### src/rtl/store_write_buffer.sv
// Post-commit store write buffer: accepts retiring stores from the SQ head, drains them
// one at a time to the 64-bit memory bus, and offers word forwarding to probing loads.
module store_write_buffer #(
   parameter int WB_DEPTH = 4,
   parameter int XLEN     = 32
) (
   input  logic                        clock,
   input  logic                        reset,
   input  logic                        retireen,
   input  logic                        storeing,
   input  logic [XLEN-1:0]             wrdata,
   input  logic [XLEN-1:0]             wraddress,
   input  logic [2:0]                  wrmemsize,
   output logic                        storecomplete,
   input  logic                        ld_lookup_en,
   input  logic [XLEN-1:0]             ld_addr,
   output logic                        wb_fwd_hit,
   output logic [XLEN-1:0]             wb_fwd_data,
   output logic                        wb_fwd_conflict,
   output logic [1:0]                  proc2mem_command,
   output logic [XLEN-1:0]             proc2mem_addr,
   output logic [63:0]                 proc2mem_data,
   output logic [7:0]                  proc2mem_bmask,
   input  logic                        mem_accept,
   input  logic                        mem_done,
   output logic [$clog2(WB_DEPTH):0]   wb_count,
   output logic                        wb_empty
);
   localparam int PW = $clog2(WB_DEPTH);
   localparam int CW = PW + 1;

   typedef enum logic [1:0] {S_IDLE, S_REQ, S_WAIT} state_t;

   state_t          r_state, w_state_next;
   logic [XLEN-1:0] r_addr [WB_DEPTH];
   logic [XLEN-1:0] r_data [WB_DEPTH];
   logic [1:0]      r_size [WB_DEPTH];
   logic [PW-1:0]   r_head, r_tail;
   logic [CW-1:0]   r_count, w_count_next;
   logic            w_push, w_pop;
   logic            w_unused;

   // Size bit 2 carries no meaning for this buffer.
   assign w_unused = wrmemsize[2];

   // Acceptance looks only at the registered count, so a full buffer never bypasses a pop.
   assign w_push       = (retireen | storeing) && (r_count < CW'(WB_DEPTH));
   assign w_pop        = (r_state == S_WAIT) && mem_done;
   assign w_count_next = r_count + CW'(w_push) - CW'(w_pop);

   assign storecomplete = w_push;
   assign wb_count      = r_count;
   assign wb_empty      = (r_count == '0);

   always_ff @(posedge clock) begin
      if (w_push) begin
         r_addr[r_tail] <= wraddress;
         r_data[r_tail] <= wrdata;
         r_size[r_tail] <= wrmemsize[1:0];
      end
   end

   always_ff @(posedge clock) begin
      if (reset) begin
         r_state <= S_IDLE;
         r_head  <= '0;
         r_tail  <= '0;
         r_count <= '0;
      end else begin
         r_state <= w_state_next;
         r_count <= w_count_next;
         if (w_push) r_tail <= r_tail + 1'b1;
         if (w_pop)  r_head <= r_head + 1'b1;
      end
   end

   always_comb begin
      w_state_next = r_state;
      case (r_state)
         S_IDLE: if (r_count != '0) w_state_next = S_REQ;
         S_REQ:  if (mem_accept)    w_state_next = S_WAIT;
         S_WAIT: if (mem_done)      w_state_next = (w_count_next != '0) ? S_REQ : S_IDLE;
         default: w_state_next = S_IDLE;
      endcase
   end

   // Head entry formatted into its byte lane of the 64-bit bus word.
   logic [XLEN-1:0] w_head_addr, w_head_masked;
   logic [2:0]      w_head_off;
   logic [7:0]      w_head_base;

   assign w_head_addr = r_addr[r_head];
   assign w_head_off  = w_head_addr[2:0];

   always_comb begin
      w_head_masked = r_data[r_head];
      w_head_base   = 8'h0F;
      case (r_size[r_head])
         2'd0: begin
            w_head_masked = {{(XLEN-8){1'b0}}, r_data[r_head][7:0]};
            w_head_base   = 8'h01;
         end
         2'd1: begin
            w_head_masked = {{(XLEN-16){1'b0}}, r_data[r_head][15:0]};
            w_head_base   = 8'h03;
         end
         default: ;
      endcase
   end

   always_comb begin
      proc2mem_command = 2'b00;
      proc2mem_addr    = '0;
      proc2mem_data    = '0;
      proc2mem_bmask   = '0;
      if (r_state == S_REQ) begin
         proc2mem_command = 2'b10;
         proc2mem_addr    = {w_head_addr[XLEN-1:3], 3'b000};
         proc2mem_data    = 64'(w_head_masked) << {w_head_off, 3'b000};
         proc2mem_bmask   = w_head_base << w_head_off;
      end
   end

   // Per age position (0 = oldest): physical slot and word-address match.
   logic [PW-1:0] w_slot  [WB_DEPTH];
   logic          w_match [WB_DEPTH];
   logic          w_exact [WB_DEPTH];

   generate
      for (genvar gi = 0; gi < WB_DEPTH; gi++) begin : g_probe
         assign w_slot[gi]  = r_head + PW'(gi);
         assign w_match[gi] = (CW'(gi) < r_count) &&
                              (r_addr[w_slot[gi]][XLEN-1:2] == ld_addr[XLEN-1:2]);
         assign w_exact[gi] = r_size[w_slot[gi]][1] && (r_addr[w_slot[gi]] == ld_addr);
      end
   endgenerate

   // Scanning oldest to youngest lets the youngest overlapping entry have the last word.
   always_comb begin
      wb_fwd_hit      = 1'b0;
      wb_fwd_conflict = 1'b0;
      wb_fwd_data     = '0;
      if (ld_lookup_en) begin
         for (int i = 0; i < WB_DEPTH; i++) begin
            if (w_match[i]) begin
               wb_fwd_hit      = w_exact[i];
               wb_fwd_conflict = !w_exact[i];
               wb_fwd_data     = w_exact[i] ? r_data[w_slot[i]] : '0;
            end
         end
      end
   end
endmodule

### config.mk
export PLATFORM = ihp-sg13g2
export DESIGN_NAME = store_write_buffer
export DESIGN_NICKNAME = d
export VERILOG_FILES = /design/src/rtl/store_write_buffer.sv
export SDC_FILE = /design/constraint.sdc
export NUM_CORES = 1
export LEC_CHECK = 0
export ABC_AREA = 1
export BUFFER_PORTS_ARGS = -buffer_cell sg13g2_buf_2
export CAP_MARGIN = 30
export CORE_ASPECT_RATIO = 0.7
export CORE_UTILIZATION = 62
export CTS_CLUSTER_DIAMETER = 80
export DETAILED_ROUTE_END_ITERATION = 6
export HOLD_SLACK_MARGIN = 0.12
export PLACE_DENSITY = 0.81
export SLEW_MARGIN = 20
export SYNTH_ARGS = -nofsm -noshare
export SYNTH_HDL_FRONTEND = slang
export SYNTH_SLANG_ARGS = --single-unit
### constraint.sdc
create_clock -name clock -period 2.4 [get_ports clock]
set_input_delay 0.24 -clock clock [delete_from_list [all_inputs] [get_ports clock]]
set_output_delay 0.24 -clock clock [all_outputs]
set_load 0.01 [all_outputs]
==> results of run 1 <==
## cells in the final DEF, fill, tap and decap left out, types with 2 or more instances in the layout
cell and n:
a21oi_1 179, nor2_2 39, nand4_1 74, nor2b_2 8, buf_1 429, xor2_1 4
nand3_1 200, buf_16 85, nor3_2 2, buf_4 35, inv_4 4, nor4_2 6
nor3_1 4, a22oi_1 63, nand2b_1 103, nand2_2 258, o21ai_1 587, and2_1 9
inv_2 6, dfrbpq_2 3, buf_2 368, a21oi_2 67, tiehi 275, tielo 4
inv_1 256, and3_1 7, nor4_1 4, xnor2_1 43, nor2_1 172, a21o_1 4
dfrbpq_1 272, nor2b_1 8, nand2_1 1029, dlygate4sd3_1 2, buf_8 87
## worst paths after layout
check | end | slack, ps | cells after the start
hold reg to reg | r_size[0][0]$_DFFE_PP_ | 290 | 2
setup reg to reg | r_addr[1][13]$_DFFE_PP_ | 510 | 8
hold / removal | r_state[0]$_SDFFE_PP0P_ | 190 | 3
setup / recovery | wb_fwd_data[24] | -390 | 23
## kinds of logic (layout without fill, tap and decap cells)
group,Yosys count,in the layout
simple gates,1925,1925
buf+inv,580,1274
flops,275,275
xor+xnor,47,47
other cells,2,279
mux,1,1
compound gates,900,900
## critical path: stages, from the launching register on
cell and delay, ps:
dfrbpq_2 200, buf_8 90, inv_8 40, buf_16 80, buf_16 70, nand2_1 40
nand3_1 90, nand2_1 130, nand2_1 80, nand2_2 100, nor2_1 100, nand2_2 80
nor2_2 60, nand2_1 50, buf_4 100, nor2_2 120, buf_2 160, nand4_1 230
nand2_2 80, nand2_2 60, nand2_1 40, nand2_1 70, a21oi_2 70, buf_2 100
## sequential cells by signal (all words and copies together), names as in the netlist, named ones only
register,cells
r_head,2
r_size,8
r_data,128
r_tail,2
r_addr,128
wb_count,3
r_state,2
## layout make-up
cell class              count  area [um^2]
multi-input cells        2873        25500
fillers                  3095        14400
flip-flops and latches    275        13500
repair buffers            952        10500
clock buffers              54         2430
tie cells                 279         2020
inverters                 267         1520
clock inverters             1         10.9
## report_power, final
part | total, W | internal, W | switching [W]
clock | 0.00481 | 0.00324 | 0.00157
combinational | 0.0117 | 0.00435 | 0.00730
sequential | 0.0107 | 0.00913 | 0.00156
total | 0.0272 | 0.0167 | 0.0104
## metrics by stage
step / hold WS (ps) / power [W]
after floorplan: 266 / 0.0167
after global placement: 281 / 0.0203
after detailed placement: 282 / 0.0206
after CTS: 139 / 0.0258
after global routing: 138 / 0.0283
final: 188 / 0.0272
## routing by layer
| layer | global-route usage | vias up | part of all wire |
|---|---|---|---|
| Metal1 | - | 13972 | - |
| Metal5 | 0.00509 | - | 0.017 |
| Metal3 | 0.322 | 1969 | 0.48 |
| Metal2 | 0.366 | 12884 | 0.40 |
| Metal4 | 0.0110 | 190 | 0.095 |
## repair_timing
item,in CTS,in global routing
endpoints found under the setup margin,92,102
pin swaps,71,125
endpoints found under the hold margin,6,0
hold buffers,2,0
gates resized for setup,179,266
setup buffers,43,64
==> impl_metrics.sql, run 1 <==
INSERT INTO impl_metrics (metric_group, metric, value, unit) VALUES
('logic_synthesis', 'part_of_the_yosys_area_used_for_sequential_elements', '0.305', ''),
('global_routing', 'gr-usage-all-layers', '0.175', ''),
('run_status', 'status', 'finished with violations', ''),
('sta', 'pins_over_their_fanout_limit', '0', ''),
('sta', 'setup_tns', '-13800', 'ps'),
('place', 'place_hpwl', '101000', 'um'),
('global_routing', 'antenna_violations_before_repair', '0', ''),
('place', 'port_buffers', '245', ''),
('logic_synthesis', 'synth_comb_area_leader', 'simple AND/OR/NAND/NOR gates', ''),
('clocking', 'cts.path.max_buffers', '3', ''),
('clocking', 'cts_tree', 'done', ''),
('clocking', 'clk_root_buffer_cell', 'buf_16', ''),
('die', 'core_area', '0.0698', 'mm^2'),
('die', 'num_rows', '58', ''),
('logic_synthesis', 'synth_compound_area_frac', '0.192', ''),
('worst_setup_path', 'worst-path-max-fanout', '8', ''),
('die', 'floorplan.die.height', '258', 'um'),
('worst_setup_path', 'cp_launch_type', 'flop', ''),
('clocking', 'clock-sinks', '275', ''),
('power_and_ir_drop', 'power.leakage', '1320', 'nW'),
('finish', 'utilization', '0.794', ''),
('place', 'dpl-instance-area', '0.0498', 'mm^2'),
('die', 'horiz_die_dim', '354', 'um'),
('detailed_routing', 'post_drt_wl_per_cell', '28.2', 'um'),
('detailed_routing', 'drt_drc_violations_left', '0', ''),
('logic_synthesis', 'parity_gate_share_of_the_synthesized_area_counting_xor_and_xnor_cells', '0.0155', ''),
('run_status', 'violations', 'negative setup slack', ''),
('die', 'start_util', '0.633', ''),
('logic_synthesis', 'synth.ff_latch_count', '275', ''),
('die', 'floorplan.die_area', '0.0914', 'mm^2'),
('detailed_routing', 'metal2_length', '53500', 'um'),
('logic_synthesis', 'synth_cell_types', '38', ''),
('logic_synthesis', 'dominantRegCellSynth', 'dfrbpq_1', ''),
('worst_setup_path', 'path_class', 'reg -> out', ''),
('power_and_ir_drop', 'power.density_cell_area', '490', 'mW/mm^2'),
('worst_setup_path', 'worst-endpoint-arrival', '2550', 'ps'),
('logic_synthesis', 'ys_top_cells_by_count', '1,190 x nand2_1, 587 x o21ai_1, 275 x dfrbpq_1', ''),
('logic_synthesis', 'post-synth-top-count-cell', 'nand2_1', ''),
('power_and_ir_drop', 'peakVddDrop', '0.0155', 'V'),
('worst_setup_path', 'worstReg2RegStart', 'wb_count[2]$_SDFF_PP0_', ''),
('sta', 'maxSlewHeadroom', '0.794', ''),
('sta', 'drv_slew', '0', ''),
('worst_setup_path', 'worst_setup_path_end_kind', 'output pin', ''),
('clocking', 'ctsHtreeMaxLevel', '3', ''),
('sta', 'rsz0062_at_grt', 'yes', ''),
('logic_synthesis', 'synth.mux.area_fraction', '0.000411', ''),
('sta', 'final_period_minus_worst_setup_slack', '2790', 'ps'),
('detailed_routing', 'ant_nets', '0', ''),
('sta', 'fin_ws', '-386', 'ps'),
('detailed_routing', 'dr_wl_metal3', '63900', 'um'),
('place', 'placement.setup.worst_slack', '-305', 'ps'),
('sta', 'fmax', '359', 'MHz'),
('sta', 'clock_skew', '9.65', 'ps'),
('global_routing', 'grt_pass1_wl', '188000', 'um'),
('finish', 'syn2layout_area_growth', '25.5', '%'),
('sta', 'hold_viol_final', '0', ''),
('sta', 'report.final.setup_viol', '81', ''),
('detailed_routing', 'vias_per_cell', '6.17', ''),
('detailed_routing', 'routed-via-count', '29015', ''),
('finish', 'design_area', '0.0554', 'mm^2'),
('clocking', 'clkTransAtPathRegs', '30', 'ps'),
('logic_synthesis', 'syn_inst', '3730', ''),
('die', 'num_tap_cells', '0', ''),
('detailed_routing', 'drt_iter0_drc', '2738', ''),
('logic_synthesis', 'yosys_warnings', '1', ''),
('logic_synthesis', 'ys_top_cells_by_area', 'dfrbpq_1 31%, nand2_1 20%, o21ai_1 12%', ''),
('global_routing', 'grt_pass1_vias', '26922', ''),
('place', 'dp.cells', '4545', ''),
('place', 'gpl.final_weighted_congestion', '0.626', ''),
('logic_synthesis', 'yosysTopAreaCell', 'dfrbpq_1', ''),
('detailed_routing', 'drt_wl_total', '132000', 'um');
(Power assumes the default switching activity.)
==> run 2, diff against run 1 <==
==> constraint.sdc (replaced) <==
create_clock -name clock -period 2.6 [get_ports clock]
set_input_delay 0.26 -clock clock [delete_from_list [all_inputs] [get_ports clock]]
set_output_delay 0.26 -clock clock [all_outputs]
set_load 0.01 [all_outputs]
==> run 2 against run 1 <==
The flow still finishes with violations (negative setup slack). Setup slack improved by 230 ps. Combinational power fell by 17%. Sequential cell count did not move. Critical endpoint is now wb_fwd_data[28].
==> impl_metrics.sql, run 2 (synthesized netlist as in run 1, its figures left out) <==
INSERT INTO impl_metrics (metric_group, metric, value, unit) VALUES
('sta', 'drv_slew', '0', ''),
('clocking', 'numCtsBuffers', '46', ''),
('sta', 'clock_skew', '6.39', 'ps'),
('run_status', 'violations', 'negative setup slack', ''),
('clocking', 'clkTransAtPathRegs', '30', 'ps'),
('sta', 'final_period_minus_worst_setup_slack', '2760', 'ps'),
('sta', 'maxSlewHeadroom', '0.785', ''),
('detailed_routing', 'drt_drc_violations_left', '0', ''),
('clocking', 'ctsHtreeMaxLevel', '3', ''),
('sta', 'max_slew.worst_pin.slew', '539', 'ps'),
('sta', 'pins_over_their_fanout_limit', '0', ''),
('finish', 'number_of_diodes', '0', ''),
('place', 'place_hpwl', '99900', 'um'),
('clocking', 'clock-sinks', '275', ''),
('die', 'core_area', '0.0698', 'mm^2'),
('global_routing', 'grt_pass1_vias', '26313', ''),
('power_and_ir_drop', 'power.density_cell_area', '450', 'mW/mm^2'),
('sta', 'hold_viol_final', '0', ''),
('worst_hold_path', 'holdPathStages', '3', ''),
('place', 'port_buffers', '245', ''),
('detailed_routing', 'drt_pass1_iterations', '5', ''),
('die', 'start_util', '0.633', ''),
('detailed_routing', 'routed-via-count', '27537', ''),
('clocking', 'cts_tree', 'done', ''),
('die', 'num_tap_cells', '0', ''),
('finish', 'commonest_cells_after_routing_fill_and_taps_aside', '1,056 x nand2_1, 587 x o21ai_1, 339 x buf_2, 319 x buf_1, 275 x tiehi', ''),
('die', 'horiz_die_dim', '354', 'um'),
('detailed_routing', 'vias_per_cell', '6.09', ''),
('finish', 'num-nets-final', '4621', ''),
('die', 'floorplan.die_area', '0.0914', 'mm^2'),
('sta', 'rsz0062_at_grt', 'yes', ''),
('worst_hold_path', 'worstHoldEndpoint', 'r_state[1]$_SDFFE_PP0P_', ''),
('detailed_routing', 'drt_wl_total', '125000', 'um'),
('worst_setup_path', 'timing.reg2reg.setup_slack', '750', 'ps'),
('worst_setup_path', 'worst-path-max-fanout', '8', ''),
('finish', 'final_common_cell', 'nand2_1', ''),
('finish', 'largestRegisters', 'r_addr (128), r_data (128), r_size (8)', ''),
('worst_setup_path', 'timing.critical_path.required', '2340', 'ps'),
('finish', 'design_area', '0.0530', 'mm^2'),
('worst_hold_path', 'min-delay-start', 'mem_accept', ''),
('die', 'floorplan.die.height', '258', 'um'),
('place', 'dpl-instance-area', '0.0481', 'mm^2'),
('clocking', 'clk_latency', '270', 'ps'),
('die', 'num_rows', '58', ''),
('detailed_routing', 'post_drt_wl_per_cell', '27.6', 'um'),
('worst_setup_path', 'worstReg2RegStart', 'wb_count[2]$_SDFF_PP0_', ''),
('worst_setup_path', 'path_class', 'reg -> out', ''),
('power_and_ir_drop', 'power.leakage', '1410', 'nW'),
('finish', 'final_layout_size_suffix_gt1_frac', '0.186', ''),
('worst_setup_path', 'timing.rr.end', 'r_addr[1][21]$_DFFE_PP_', ''),
('detailed_routing', 'ant_nets', '0', ''),
('global_routing', 'antenna_violations_before_repair', '0', ''),
('sta', 'hold_slack', '177', 'ps'),
('power_and_ir_drop', 'peakVddDrop', '0.0167', 'V'),
('global_routing', 'global_route.overflow_total', '0', ''),
('die', 'ioPinCount', '251', ''),
('sta', 'fmax', '362', 'MHz'),
('run_status', 'status', 'finished with violations', ''),
('finish', 'area.sequential', '0.0135', 'mm^2'),
('global_routing', 'grt_max_degree', '9', ''),
('worst_setup_path', 'reg2regPathDepth', '8', ''),
('worst_setup_path', 'worst_setup_path_end_kind', 'output pin', ''),
('finish', 'area_of_the_multi_input_gates', '0.0252', 'mm^2'),
('global_routing', 'grt_pass1_wl', '183000', 'um'),
('flow_run', 'max_cap_violations', '0', ''),
('worst_setup_path', 'worst-endpoint-arrival', '2500', 'ps'),
('place', 'gpl.final_weighted_congestion', '0.615', ''),
('sta', 'fin_ws', '-160', 'ps'),
('clocking', 'cts.path.max_buffers', '3', ''),
('finish', 'syn2layout_area_growth', '20.0', '%'),
('sta', 'min_period_over_period', '1.06', ''),
('detailed_routing', 'drt_iter0_drc', '2202', ''),
('sta', 'report.final.setup_viol', '34', ''),
('clocking', 'clk_root_buffer_cell', 'buf_16', ''),
('finish', 'fillers', '3347', ''),
('worst_hold_path', 'worstHoldPathType', 'in -> reg', ''),
('worst_setup_path', 'cp_launch_type', 'flop', ''),
('global_routing', 'gr-usage-all-layers', '0.171', '');
==> run 2: cell count changes in the layout (fill, tap and decap cells not counted), moves of 9 or more <==
cell	delta
buf_8	-31
buf_2	-29
buf_16	-9
nand2_2	-27
buf_1	-110
a21oi_1	+20
nand2_1	+27
a21oi_2	-20
==> run 2: metrics by stage <==
| stage | setup slack [ps] | instances | TNS, ps | total power [W] | utilization |
|---|---|---|---|---|---|
| 2_1_floorplan | 588 | 4007 | 0 | 0.0155 | - |
| 3_3_place_gp | 62.1 | 4421 | 0 | 0.0182 | 0.690 |
| 3_5_place_dp | -2.86 | 4421 | -2.86 | 0.0185 | 0.690 |
| 4_1_cts | -105 | 4494 | -2950 | 0.0230 | 0.741 |
| 5_1_grt | -287 | 4522 | -9770 | 0.0249 | 0.759 |
| 6_report | -160 | 4522 | -3920 | 0.0238 | 0.759 |
==> run 2: where the power goes <==
| group | total (W) | switching [W] | internal (W) |
|---|---|---|---|
| clock network | 0.00427 | 0.00140 | 0.00286 |
| logic | 0.00969 | 0.00625 | 0.00344 |
| registers | 0.00987 | 0.00144 | 0.00843 |
| total | 0.0238 | 0.00910 | 0.0147 |
==> run 2: routing by layer <==
layer   GRT usage  vias up  wire (um)
Metal5    0.00602        -       1980
Metal4    0.00839      145       9160
Metal2      0.353    12287      51300
Metal3      0.318     1486      62400
Metal1          -    13619          -
==> run 2: timing repair <==
action / in CTS / in global routing
gates resized for setup: 194 / 180
endpoints found under the hold margin: 0 / 0
pin swaps: 79 / 97
setup endpoints to repair: 84 / 86
setup buffers: 19 / 30
hold buffers: 0 / 0
==> run 2: worst max path at each step <==
stage,startpoint,to,slack (ps)
after floorplan,r_head[0]$_SDFFE_PP0P_,wb_fwd_data[10],590
after global placement,flop,wb_fwd_data[28],60
after detailed placement,r_head[0]$_SDFFE_PP0P_,wb_fwd_data[27],-3
after CTS,r_head[0]$_SDFFE_PP0P_,wb_fwd_hit,-110
after global routing,flop,wb_fwd_data[28],-290
final,flop,wb_fwd_data[28],-160
==> run 2: critical path: stages (launching register included) <==
cell,delay [ps]
dfrbpq_2,240
buf_2,160
buf_2,150
a21oi_1,90
o21ai_1,60
nand2_2,150
buf_2,140
nor2_2,90
inv_1,70
a21oi_2,160
buf_8,140
buf_2,120
nand4_1,200
nand2_2,60
nand2_2,50
nand2_1,40
nand2_1,70
a21oi_2,90
buf_2,110
==> run 2: cell type report <==
type	count	share of cell area
clock buffer	51	0.0437
multi-input combinational	2873	0.477
timing repair buffer	773	0.157
tie	279	0.0382
sequential	275	0.254
inverter	267	0.0289
clock inverter	4	0.000617
